`src/rtl/seq_shift_unit.sv`:
```
// Multi-cycle shift/rotate register: one command per handshake, shifts the held word one bit per clock.
// Latency: LOAD/NOP/reserved/amt==0 -> done one cycle after accept; shift by n -> o final n edges after accept, done next cycle.
// Backpressure: cmd_ready is high only in IDLE; one command in flight, next accept no earlier than the cycle after DONE.
module seq_shift_unit #(
    parameter int unsigned     W         = 8,
    parameter logic [W-1:0]    RESET_VAL = '0,
    localparam int unsigned    AW        = $clog2(W)
) (
    input  logic          clk,
    input  logic          rst,
    input  logic          cmd_valid,
    output logic          cmd_ready,
    input  logic [2:0]    cmd_op,
    input  logic [AW-1:0] cmd_amt,
    input  logic [W-1:0]  load_data,
    output logic [W-1:0]  o,
    output logic          busy,
    output logic          done,
    output logic          err
);

    // Command opcodes as presented on cmd_op.
    localparam logic [2:0] OP_NOP  = 3'b000;
    localparam logic [2:0] OP_SLL  = 3'b001;
    localparam logic [2:0] OP_SRL  = 3'b010;
    localparam logic [2:0] OP_LOAD = 3'b011;
    localparam logic [2:0] OP_SRA  = 3'b100;
    localparam logic [2:0] OP_ROL  = 3'b101;
    localparam logic [2:0] OP_ROR  = 3'b110;
    localparam logic [2:0] OP_RSVD = 3'b111;

    typedef enum logic [1:0] {
        S_IDLE  = 2'd0,
        S_SHIFT = 2'd1,
        S_DONE  = 2'd2
    } state_t;

    state_t          state;
    state_t          state_nxt;

    // Latched command and working registers.
    logic [2:0]      op_q;
    logic [2:0]      op_nxt;
    logic [AW-1:0]   cnt;
    logic [AW-1:0]   cnt_nxt;
    logic            err_q;
    logic            err_nxt;
    logic [W-1:0]    o_nxt;

    // Single one-bit step of the held word for the latched operation.
    function automatic logic [W-1:0] shift_step(input logic [W-1:0] v, input logic [2:0] op);
        logic [W-1:0] r;
        r = v;
        case (op)
            OP_SLL:  r = {v[W-2:0], 1'b0};
            OP_SRL:  r = {1'b0, v[W-1:1]};
            OP_SRA:  r = {v[W-1], v[W-1:1]};
            OP_ROL:  r = {v[W-2:0], v[W-1]};
            OP_ROR:  r = {v[0], v[W-1:1]};
            default: r = v;
        endcase
        return r;
    endfunction

    // True for the ops that walk through the SHIFT state.
    function automatic logic is_shift_op(input logic [2:0] op);
        return (op == OP_SLL) || (op == OP_SRL) || (op == OP_SRA) ||
               (op == OP_ROL) || (op == OP_ROR);
    endfunction

    // State register; reset aborts any command in flight without a done pulse.
    always_ff @(posedge clk or posedge rst) begin
        if (rst) begin
            state <= S_IDLE;
        end else begin
            state <= state_nxt;
        end
    end

    // Next-state and next-datapath decode from the registered state and the accepted command.
    always_comb begin
        state_nxt = state;
        o_nxt     = o;
        cnt_nxt   = cnt;
        op_nxt    = op_q;
        err_nxt   = err_q;
        case (state)
            S_IDLE: begin
                // cmd_ready is high throughout IDLE, so valid alone means accept.
                if (cmd_valid) begin
                    op_nxt  = cmd_op;
                    err_nxt = 1'b0;
                    if (cmd_op == OP_LOAD) begin
                        o_nxt     = load_data;
                        state_nxt = S_DONE;
                    end else if (cmd_op == OP_RSVD) begin
                        err_nxt   = 1'b1;
                        state_nxt = S_DONE;
                    end else if (is_shift_op(cmd_op) && (cmd_amt != '0)) begin
                        cnt_nxt   = cmd_amt;
                        state_nxt = S_SHIFT;
                    end else begin
                        // NOP or a zero-distance shift: word is left untouched.
                        state_nxt = S_DONE;
                    end
                end
            end
            S_SHIFT: begin
                o_nxt   = shift_step(o, op_q);
                cnt_nxt = cnt - AW'(1);
                if (cnt == AW'(1)) begin
                    state_nxt = S_DONE;
                end
            end
            S_DONE: begin
                // err is visible for the DONE cycle only; clear it on the way out.
                err_nxt   = 1'b0;
                state_nxt = S_IDLE;
            end
            default: begin
                state_nxt = S_IDLE;
                err_nxt   = 1'b0;
                cnt_nxt   = '0;
            end
        endcase
    end

    // Datapath registers: shift word, remaining count, latched op and error flag.
    always_ff @(posedge clk or posedge rst) begin
        if (rst) begin
            o     <= RESET_VAL;
            cnt   <= '0;
            op_q  <= OP_NOP;
            err_q <= 1'b0;
        end else begin
            o     <= o_nxt;
            cnt   <= cnt_nxt;
            op_q  <= op_nxt;
            err_q <= err_nxt;
        end
    end

    // Status outputs decode registered state only; no input-to-output path.
    always_comb begin
        cmd_ready = (state == S_IDLE);
        busy      = (state == S_SHIFT);
        done      = (state == S_DONE);
        err       = (state == S_DONE) && err_q;
    end

endmodule

```
`config.mk`:
```
export PLATFORM = asap7
export DESIGN_NAME = seq_shift_unit
export DESIGN_NICKNAME = d
export VERILOG_FILES = /design/src/rtl/seq_shift_unit.sv
export SDC_FILE = /design/constraint.sdc
export NUM_CORES = 1
export LEC_CHECK = 0
export ABC_AREA = 1
export BUFFER_PORTS_ARGS = -buffer_cell BUFx2_ASAP7_75t_R
export CELL_PAD_IN_SITES_DETAIL_PLACEMENT = 0
export CELL_PAD_IN_SITES_GLOBAL_PLACEMENT = 1
export CORE_ASPECT_RATIO = 1.75
export CORE_MARGIN = 2.5
export CORE_UTILIZATION = 40
export CORNER = BC
export CTS_CLUSTER_DIAMETER = 30
export DETAILED_ROUTE_END_ITERATION = 8
export PLACE_DENSITY_LB_ADDON = 0.1
export SLEW_MARGIN = 20
export SYNTH_ARGS = -nofsm -noshare
export SYNTH_HDL_FRONTEND = slang
export SYNTH_SLANG_ARGS = --single-unit
```
`constraint.sdc`:
```
# times in ps, capacitances in fF
create_clock -name clk -period 200 [get_ports clk]
set_input_delay 60 -clock clk [delete_from_list [all_inputs] [get_ports clk]]
set_output_delay 60 -clock clk [all_outputs]
set_load 3 [all_outputs]
```
# ---- Word-level counts from Yosys, hierarchy flattened
# Index checks and enable logic that the tools add are counted.
dict set report word_totals {
  out_inout_bits 12
  reg_bits 17
  input_bits 17
  word_cells 67
}
dict set report classes {
  n_addsub 1
  eq_ne 24
  n_reduce_logical 15
  n_bitwise 2
  mux 19
}
# operator count
set op_table {}
lappend op_table {{$pmux W8 S5} 1}
lappend op_table {{$eq A3 B3 Y1 const B} 7}
lappend op_table {{$mux W8} 2}
lappend op_table {{$pmux W8 S2} 1}
lappend op_table {{$mux W3} 4}
lappend op_table {{$mux W2} 5}
lappend op_table {{$reduce_and A5 Y1} 2}
lappend op_table {{$eq A3 B1 Y1 const B} 3}
lappend op_table {{$eq A3 B2 Y1 const B} 3}
lappend op_table {{$pmux W3 S3} 1}
lappend op_table {{$ne A2 B2 Y1 const B} 4}
lappend op_table {{$ne A2 B1 Y1 const B} 3}
lappend op_table {{$ne A6 B1 Y1 const B} 1}
lappend op_table {{$reduce_and A2 Y1} 3}
lappend op_table {{$ne A5 B1 Y1 const B} 1}
lappend op_table {{$logic_or A1 B1 Y1} 4}
lappend op_table {{$pmux W2 S2} 1}
lappend op_table {{$reduce_and A4 Y1} 1}
lappend op_table {{$mux W1} 3}
lappend op_table {{$reduce_bool A3 Y1} 1}
lappend op_table {{$sub A3 B1 Y3 const B} 1}
lappend op_table {{$eq A2 B1 Y1 const B} 1}
lappend op_table {{$eq A2 B2 Y1 const B} 1}
lappend op_table {{$logic_and A1 B1 Y1} 2}
lappend op_table {{other kinds (4)} 5}

# ---- Depth between registers and ports, before layout
# Gate-level depths: netlist of the first run.
dict set report depth {
  word_depth 11
  ltp_mapped 8
  depth_no_buf 6
}

# ---- Least setup slack after synthesis of the first run
# Ideal clock, no wire load.
dict set report synth_path {
  path_kind {reg2reg}
  start {register op_q[1]}
  end {register o[0]}
  setup_slack_ps 21.7
  n_path_buf 2
  setup_time_ps 15.0
  t_required_ps 185.0
  arrival_ps 163.3
  period_less_slack_ps 178.3
  path_stages_with_launch 8
  cell_sequence {DFFASRHQNx1 INVx1 OA21x2 BUFx4f NOR2x2 OR2x2 BUFx6f OAI21x1}
}
dict set report synth_via {
  elab_chain_len 3
  elab_cells_between_ends 9
  cone_classes {6 x eq/ne; 2 x mux; 1 x reduce/logical}
}
# item line_no
set synth_rtl {}
lappend synth_rtl {{start: declaration} 42} ;# logic [2:0] op_q;
lappend synth_rtl {{start signal: assignment} 138} ;# op_q <= op_nxt;
lappend synth_rtl {{$eq A3 B3 Y1 (tied with other cells)} 54} ;# case (op)
lappend synth_rtl {{$pmux W8 S5 or $ne A6 B1 Y1 (tied branches)} n/a}
lappend synth_rtl {{$pmux W8 S2 or $reduce_and A4 Y1 (tied branches)} n/a}
lappend synth_rtl {{end signal: assignment} 136} ;# o <= o_nxt;
lappend synth_rtl {{end: declaration} 16} ;# output logic [W-1:0] o,
# Parallel ways exist; a longest one is shown, timed or not.
# A chain may end at the register's enable or synchronous reset.

# ---- Final worst setup path of the first run
dict set report layout_path {
  start {register state[0]}
  end {output err}
}
dict set report layout_via {
  elab_chain_len 2
}
# item line_no
set layout_rtl {}
lappend layout_rtl {{start: declaration} 38} ;# state_t state;
lappend layout_rtl {{start signal: assignment} 76} ;# state <= state_nxt;
lappend layout_rtl {{$eq A2 B2 Y1} 148} ;# err = (state == S_DONE) && err_q;
lappend layout_rtl {{$logic_and A1 B1 Y1} 148}
lappend layout_rtl {{end: declaration} 19} ;# output logic err
# No other way between the ends.

==> run summary, run 1 <==
placed insts: 261
Hold Fails Final Rpt: 0
library cells used by synthesis: 25
Initial Util: 42.4%
Routed Antenna Nets: 0
routed wire length: 445 µm
I/O Buffers: 28
Total GRT Usage: 3.67%
DR iter-0 viols: 22
post-synthesis cell count: 154
critical path capture point type: primary output
cell taking the most area after synthesis: DFFASRHQNx1
CTS tree: built
vias in the first global route: 1449
Hold Crit Depth: 3
die width: 10.3 µm
max frequency: 4930 MHz
register bit total from synthesis: 17
asr flop ratio synth: 100%
DR vias/cell: 5.37
antenna diode count: 0
Worst setup SP type: flop
Period Utilization, post-route: 101%
row count: 33
max_slew headroom: 65.0%
fin nets: 224
Final min period: 203 ps
setup ws final: -2.73 ps
first-pass GRT wire length: 698 µm
Peak VDD IR: 12.6 mV
Layout fillers: 292
WP data required: 140 ps
RD Place Congestion: 0.498
share of layout cells above drive strength 1: 31.6%
# H-tree levels: 1
Cell Pwr Density: 43200 nW/µm²
setup_tns: -3.78 ps
Synth top area share: 32.5%
status: finished, violations left
area grow syn2layout: 25.9%
height of the die: 14.3 µm
ys flop type: DFFASRHQNx1
drt pass-1 iters: 4
hpwl dp: 360 µm
Final Setup Violations: 2
leading post-synthesis cells by cell area: DFFASRHQNx1, OAI21x1, NAND2x1
worst hold path type: input port to flop
core area: 46.7 µm²
Root Buffer Master: BUFx2
Yosys warnings: 1
Crit Path Class: flop to primary output
Skew-Pair Late Insertion Delay: 34 ps
Die ar.: 148 µm²
Layout Cells excl Fill: 272
CTS buffer count: 3
cells on worst reg2reg path: 7
RSZ-0062 raised after global routing: true
clock edge transition at the registers on the reported setup and hold paths: 24 ps
Hold-fix buffers, CTS: 0
Tightest Pin Transition: 112 ps
clock buffer depth: 2
sequential area share after synthesis: 32.5%
Synth Area per Inst: 0.129 µm²
routed vias: 1461
largest net degree at the start of global routing: 18
GR Overflow Total: 0
Worst EP arrival: 143 ps
Wirelength per Cell: 1.64 µm
max capacitance violation total: 0
crit-path max FO: 4
Remaining DRCs: 0
Leak Pwr: 0.0119 µW
failing checks: negative setup slack
clock skew: 2.69 ps
Synth Cell Area: 19.8 µm²
CTS Sinks: 17
I/O pin count: 29
Max Slew Vio Count: 0
[where the power goes]
part,switching (µW),leakage (µW),internal (µW)
clock,43.9,0.000174,26.8
combinational,432,0.00978,299
sequential,68.5,0.00191,205
total,545,0.0119,531
[Yosys cell counts, types with 2 or more instances]
master       instances
NAND3x1              4
OAI22x1              2
BUFx6f               3
DFFASRHQNx1         17
NOR3x1               2
NOR2x2               2
INVx2                3
BUFx2                2
OR2x2                2
AOI21x1             14
OAI21x1             22
AO22x1               2
AND2x2               9
INVx1               19
NAND2x1             19
NOR2x1              12
OA21x2               2
AND3x1               5
AO21x1               7
[cell type report]
cell class	count	area [µm²]	share of cell area (%)
tie	17	0.744	2.98
timing repair buffer	40	3.25	13.0
clock buffer	4	0.292	1.17
multi-input combinational	106	11.3	45.1
sequential	17	6.44	25.8
inverter	22	1.02	4.09
tap	66	1.92	7.72
[metal layers]
layer	wire, µm	global-route usage, %	up-vias
M7	0	0	-
M6	0	0	0
M5	11	1.20	0
M4	47	2.19	13
M3	233	7.89	59
M2	152	6.46	808
M1	-	-	581
[worst paths after layout]
path	start	end	slack, ps
setup reg to reg	state[1]	o[0]	15
hold reg to reg	err_q	err_q	54
max in group asynchronous	rst	op_q[2]	131
setup / recovery	state[0]	err	-3
min in group asynchronous	rst	cnt[2]	48
hold / removal	load_data[7]	o[7]	40
[worst max-delay path: stages (launching register included)]
cell         delay (ps)
DFFASRHQNx1          56
BUFx3                20
AND3x1               18
BUFx3                15
[timing repair]
item,in CTS,in global routing
pin swaps,1,0
setup buffers,5,2
endpoints found under the setup margin,3,3
gates resized for setup,4,1
[placed cells by master (no fill, tap or decap)]
cell         netlist  routed
AND2x2             9       9
AND3x1             5       5
AO21x1             7       7
AO22x1             2       2
AOI21x1           14      14
BUFx2              2      29
BUFx3              1      13
BUFx6f             3       2
DFFASRHQNx1       17      17
INVx1             19      18
INVx2              3       4
NAND2x1           19      19
NAND3x1            4       4
NOR2x1            12      12
NOR2x2             2       2
NOR3x1             2       2
OA21x2             2       2
OAI21x1           22      22
OAI22x1            2       2
OR2x2              2       2
TIEHIx1            1      17
XNOR2x2            1       1
XOR2x2             1       1
[stage by stage]
stage	power, µW	worst slack (ps)	instance area, µm²	util (%)	hold slack [ps]
2_1_floorplan	896	21.7	20.5	-	50.6
3_3_place_gp	959	19.9	23.9	51.1	52.6
3_5_place_dp	965	17.2	23.9	51.1	52.7
4_1_cts	1060	-2.62	24.6	52.8	40.4
5_1_grt	1120	-8.09	24.9	53.4	39.9
6_report	1080	-2.73	24.9	53.4	40.0
[cell families (layout without fill, tap and decap cells)]
| kind of cell | Yosys count | in the layout | share of synthesized area [%] |
|---|---|---|---|
| flip-flops | 17 | 17 | 32.5 |
| other | 1 | 17 | 0.221 |
| AO/OA/AOI/OAI | 49 | 49 | 28.1 |
| XOR/XNOR | 2 | 2 | 1.62 |
| AND/OR/NAND/NOR | 55 | 55 | 27.1 |
| buffers and inverters | 30 | 66 | 10.4 |
[sequential cells by signal, summed over array words and instances (netlist names)]
| signal | cells |
|---|---|
| op_q | 3 |
| o | 8 |
| err_q | 1 |
| cnt | 3 |
| state | 2 |
Note: power is estimated with default switching activity, not from simulation.
==> run 2, diff against run 1 <==
Settings changed: REMOVE_ABC_BUFFERS set to 1.
==> run 2 against run 1 <==
- the run now ends clean
- total power is 1.9% lower
- fmax rose by 1.5%
- sequential cell count is the same
- non-clock buffer count fell by 2
- global-route usage decreased by 0.096 points
- cell area shrank 0.99%
- sequential power is essentially flat
- via count fell by 2.9%
- sequential share of layout area rose by 0.26 points
- critical path depth unchanged
- first-iteration DRC count down 73%
- clock power is 2% lower
- largest cell class unchanged
- highest routed layer unchanged
==> run summary, run 2 (synthesis gave the netlist of run 1 again) <==
Hold-fix buffers, CTS: 0
RD Place Congestion: 0.498
worst hold path type: input port to flop
DR vias/cell: 5.25
first-pass GRT wire length: 693 µm
Routed Antenna Nets: 0
CTS Sinks: 17
Skew-Pair Late Insertion Delay: 33 ps
WP data required: 140 ps
hpwl dp: 352 µm
GR Overflow Total: 0
Die ar.: 148 µm²
Initial Util: 42.4%
clock edge transition at the registers on the reported setup and hold paths: 23 ps
Max stage delay on crit path: 56 ps
Worst setup SP type: flop
Clk network pwr share: 6.5%
Sw Share: 50.9%
Hold Fails Final Rpt: 0
Peak VDD IR: 11.4 mV
# H-tree levels: 1
Period Utilization, post-route: 99.8%
Final Setup Violations: 0
CTS tree: built
CP Cell Sequence: INVx2 > AND3x1 > BUFx3
routed vias: 1418
clock skew: 2.94 ps
critical path capture point type: primary output
Remaining DRCs: 0
clock buffer depth: 2
I/O pin count: 29
Largest regs: o: 8 flops, cnt: 3 flops, op_q: 3 flops
hold slack: 40.0 ps
height of the die: 14.3 µm
max_slew headroom: 64.9%
max capacitance violation total: 0
Sequential Power Share: 26.1%
vias in the first global route: 1402
M2 WL: 149 µm
Total GRT Usage: 3.57%
status: complete, no violations
internal power: 518 µW
max reg flops: 8
Final Util: 52.9%
Tightest Pin Transition: 112 ps
NetSw: 537 µW
fin nets: 222
I/O Buffers: 28
Leak Pwr: 0.0116 µW
routed wire length: 429 µm
Worst EP arrival: 140 ps
antenna diode count: 0
largest net degree at the start of global routing: 18
Root Buffer Master: BUFx2
CTS buffer count: 3
commonest non-fill, non-tap cell in the layout: BUFx2
share of layout cells above drive strength 1: 30.4%
RSZ-0062 raised after global routing: true
Combinational Power Share: 67.4%
core area: 46.7 µm²
Wirelength per Cell: 1.59 µm
crit-path max FO: 5
Cell Pwr Density: 42800 nW/µm²
die width: 10.3 µm
max frequency: 5010 MHz
Crit Path Class: flop to primary output
area grow syn2layout: 24.7%
Critical Path Slowest Stage Cell: DFFASRHQNx1
row count: 33
DR iter-0 viols: 6
DR WL M3: 224 µm
Max Slew Vio Count: 0
most frequent cells in the layout: BUFx2, OAI21x1, NAND2x1, INVx1
drt pass-1 iters: 4
register with the most flip-flops: o
Final min period: 200 ps
M4 wire length: 37 µm
-- run 2: changes by cell type in the layout (fill, tap and decap cells not counted) --
cell,previous run,this run
BUFx6f,2,1
INVx2,4,3
BUFx3,13,12
INVx1,18,19
-- run 2: worst paths after layout --
kind                                    from     end  slack (ps)  cells past startpoint
worst max-delay path                state[1]     err         0.4                      3
worst min-delay path            load_data[7]    o[7]          40                      3
worst max register to register      state[0]    o[2]          13                      7
worst min register to register         err_q   err_q          54                      2
max in group asynchronous                rst    o[1]         131                      2
min in group asynchronous                rst  cnt[2]          49                      2
-- run 2: power groups by stage --
stage                     clock (µW)  sequential, µW  combinational, µW
after floorplan                    0             279                547
after global placement             0             283                676
after detailed placement           0             284                680
after CTS                       70.5             276                707
after global routing            74.4             282                749
final                           69.0             276                711
-- run 2: layout make-up --
type | instances | area (µm²)
timing repair buffer | 38 | 3.02
tie | 17 | 0.744
sequential | 17 | 6.44
clock buffer | 4 | 0.292
fill | 265 | 22.0
multi-input combinational | 106 | 11.3
inverter | 22 | 1.01
tap | 66 | 1.92
-- run 2: critical path: cells and delay by family (launching register included) --
family	cells	cell delay [ps]
simple gates	1	20
buf+inv	2	31
flops	1	56
-- run 2: per-stage QoR --
| stage | setup TNS (ps) | setup WS, ps | total power [µW] | area (µm²) | cells |
|---|---|---|---|---|---|
| after floorplan | -33.3 | -4.75 | 826 | 19.4 | 162 |
| after global placement | 0 | 23.5 | 959 | 23.9 | 261 |
| after detailed placement | 0 | 22.7 | 964 | 23.9 | 261 |
| after CTS | -1.08 | -1.08 | 1050 | 24.5 | 269 |
| after global routing | -8.75 | -6.91 | 1110 | 24.7 | 270 |
| final | 0 | 0.361 | 1060 | 24.7 | 270 |
-- run 2: routing by layer --
| layer | vias up | track usage [%] | share of wire (%) |
|---|---|---|---|
| M7 | - | 0 | 0 |
| M6 | 0 | 0 | 0 |
| M5 | 0 | 1.30 | 4.0 |
| M4 | 13 | 1.79 | 8.6 |
| M3 | 56 | 7.40 | 52 |
| M2 | 772 | 6.81 | 35 |
| M1 | 577 | - | - |
-- run 2: what timing repair did --
| item | CTS | global route |
|---|---|---|
| setup endpoints to repair | 4 | 4 |
| gates resized for setup | 2 | 2 |
| endpoints found under the hold margin | 0 | 0 |
| setup buffers | 4 | 1 |
==> run 3, diff against run 2 <==
Clock period 200 ps to 226 ps, I/O delays scaled along.
==> run 3 against run 2 <==
- total power is 15% lower
- setup slack better by 3.6 ps
- via count is 2.0% lower
- routed wire length is 1.4% higher
- sequential share of layout area is 0.76 points higher
- register-to-register slack better by 14 ps
- clock power is 12% lower
- non-clock buffer count is 7 lower
- core utilization is 1.5 points lower
- clock skew is 0.63 ps lower
- cell count is 2.6% lower
- critical endpoint is now done
==> run summary, run 3 (synthesis gave the netlist of run 1 again) <==
status: complete, no violations
Initial Util: 42.4%
first-pass GRT wire length: 710 µm
Remaining DRCs: 0
DR WL M3: 224 µm
WP data required: 158 ps
Final Cell Area: 24.0 µm²
most frequent cells in the layout: BUFx2, OAI21x1, NAND2x1, INVx1
Combinational Power Share: 66.2%
CP top delay family: flip-flops
CP Cell Sequence: INVx1 > NOR2x1 > BUFx2
CP Buf/Inv Count: 2
CTS Sinks: 17
critical path capture point type: primary output
GR Overflow Total: 0
CTS buffer count: 3
I/O pin count: 29
max capacitance violation total: 0
Final min period: 222 ps
Hold Crit Depth: 3
vias in the first global route: 1426
RSZ-0062 raised after global routing: true
row count: 33
die width: 10.3 µm
max reg flops: 8
M4 Use GR: 1.79%
DR iter-0 viols: 23
worst hold path type: input port to flop
internal power: 430 µW
Root Buffer Master: BUFx2
Hold Fails Final Rpt: 0
routed wire length: 435 µm
Wirelength per Cell: 1.65 µm
r2r setup slk: 28 ps
Peak VDD IR: 9.68 mV
Sw Share: 52.2%
Largest regs: o: 8 flops, cnt: 3 flops, op_q: 3 flops
Die ar.: 148 µm²
Worst EP arrival: 154 ps
fin nets: 215
# H-tree levels: 1
grt M2 use: 6.58%
placed insts: 258
GR Layer Usage M3: 7.87%
CTS tree: built
M4 wire length: 40 µm
Worst setup SP type: flop
Final Setup Violations: 0
Max stage delay on crit path: 61 ps
max_slew headroom: 65.3%
area grow syn2layout: 21.1%
Period Utilization, post-route: 98.2%
Layout Cells excl Fill: 263
I/O Buffers: 28
M2 WL: 149 µm
Tightest Pin Transition: 111 ps
NetSw: 469 µW
Sequential Power Share: 27.0%
global routing's busiest layer: M3
hpwl dp: 374 µm
core area: 46.7 µm²
FF-to-FF End: o[3]
Skew-Pair Late Insertion Delay: 33 ps
Total GRT Usage: 3.66%
DR vias/cell: 5.29
cells on worst reg2reg path: 5
commonest non-fill, non-tap cell in the layout: BUFx2
Leak Pwr: 0.0109 µW
register with the most flip-flops: o
Max Slew Vio Count: 0
RD Place Congestion: 0.491
Routed Antenna Nets: 0
Crit Path Class: flop to primary output
worst r2r src: state[0]
drt pass-1 iters: 3
clock buffer depth: 2
crit-path max FO: 6
clock edge transition at the registers on the reported setup and hold paths: 22 ps
hold-critical path endpoint: o[7]
largest net degree at the start of global routing: 18
height of the die: 14.3 µm
max frequency: 4500 MHz
share of layout cells above drive strength 1: 27.9%
Clk network pwr share: 6.7%
Cell Pwr Density: 37500 nW/µm²
hold_sp: load_data[7]
routed vias: 1390
antenna diode count: 0
placed instance area: 23.6 µm²
clock skew: 2.31 ps
Critical Path Slowest Stage Cell: DFFASRHQNx1
-- run 3: area by class of cell --
cell class | count | area, µm²
repair buffers | 31 | 2.32
tie cells | 17 | 0.744
clock buffers | 4 | 0.292
well taps | 66 | 1.92
flip-flops and latches | 17 | 6.44
inverters | 22 | 1.01
fillers | 285 | 22.7
multi-input cells | 106 | 11.3
-- run 3: power by group through the flow --
stage / registers, µW / logic, µW / clock network [µW]
2_1_floorplan: 247 / 484 / 0
5_1_grt: 248 / 627 / 66.9
6_report: 243 / 595 / 60.6
3_3_place_gp: 249 / 588 / 0
3_5_place_dp: 250 / 594 / 0
4_1_cts: 243 / 602 / 62.4
-- run 3: worst register-to-register path, stage delays in order, from the launching register on --
cell         delay, ps
DFFASRHQNx1         60
NOR2x2              32
NAND2x1             22
NOR2x2              21
OR2x2               35
OAI21x1             15
-- run 3: how the worst max path moves through the flow --
stage | startpoint | to | slack, ps | cells past startpoint
final | state[0] | done | 4 | 3
after global routing | state[0] | done | -3 | 3
after CTS | state[0] | done | 4 | 3
after detailed placement | state[1] | o[3] | 27 | 6
after global placement | state[1] | o[3] | 31 | 6
after floorplan | state[0] | o[0] | 21 | 5
-- run 3: through the flow --
| stage | hold slack (ps) | power, µW | TNS (ps) | setup WS, ps | utilization [%] |
|---|---|---|---|---|---|
| 2_1_floorplan | 50.6 | 731 | 0 | 21.2 | - |
| 3_3_place_gp | 52.2 | 837 | 0 | 31.1 | 50.5 |
| 3_5_place_dp | 52.6 | 844 | 0 | 26.6 | 50.5 |
| 4_1_cts | 48.3 | 908 | 0 | 3.87 | 51.4 |
| 5_1_grt | 47.3 | 942 | -3.15 | -3.15 | 51.4 |
| 6_report | 48.4 | 899 | 0 | 3.98 | 51.4 |
-- run 3: timing repair --
action	in CTS	in global routing
setup endpoints to repair	1	2
resized for setup	0	1
pin swaps	0	0
hold buffers	0	0
setup buffers	1	0
-- run 3: layer usage --
metal	vias up	part of all wire, %
M1	563	-
M2	753	34
M3	58	51
M4	16	9.2
M5	0	4.8
M6	0	0
M7	-	0
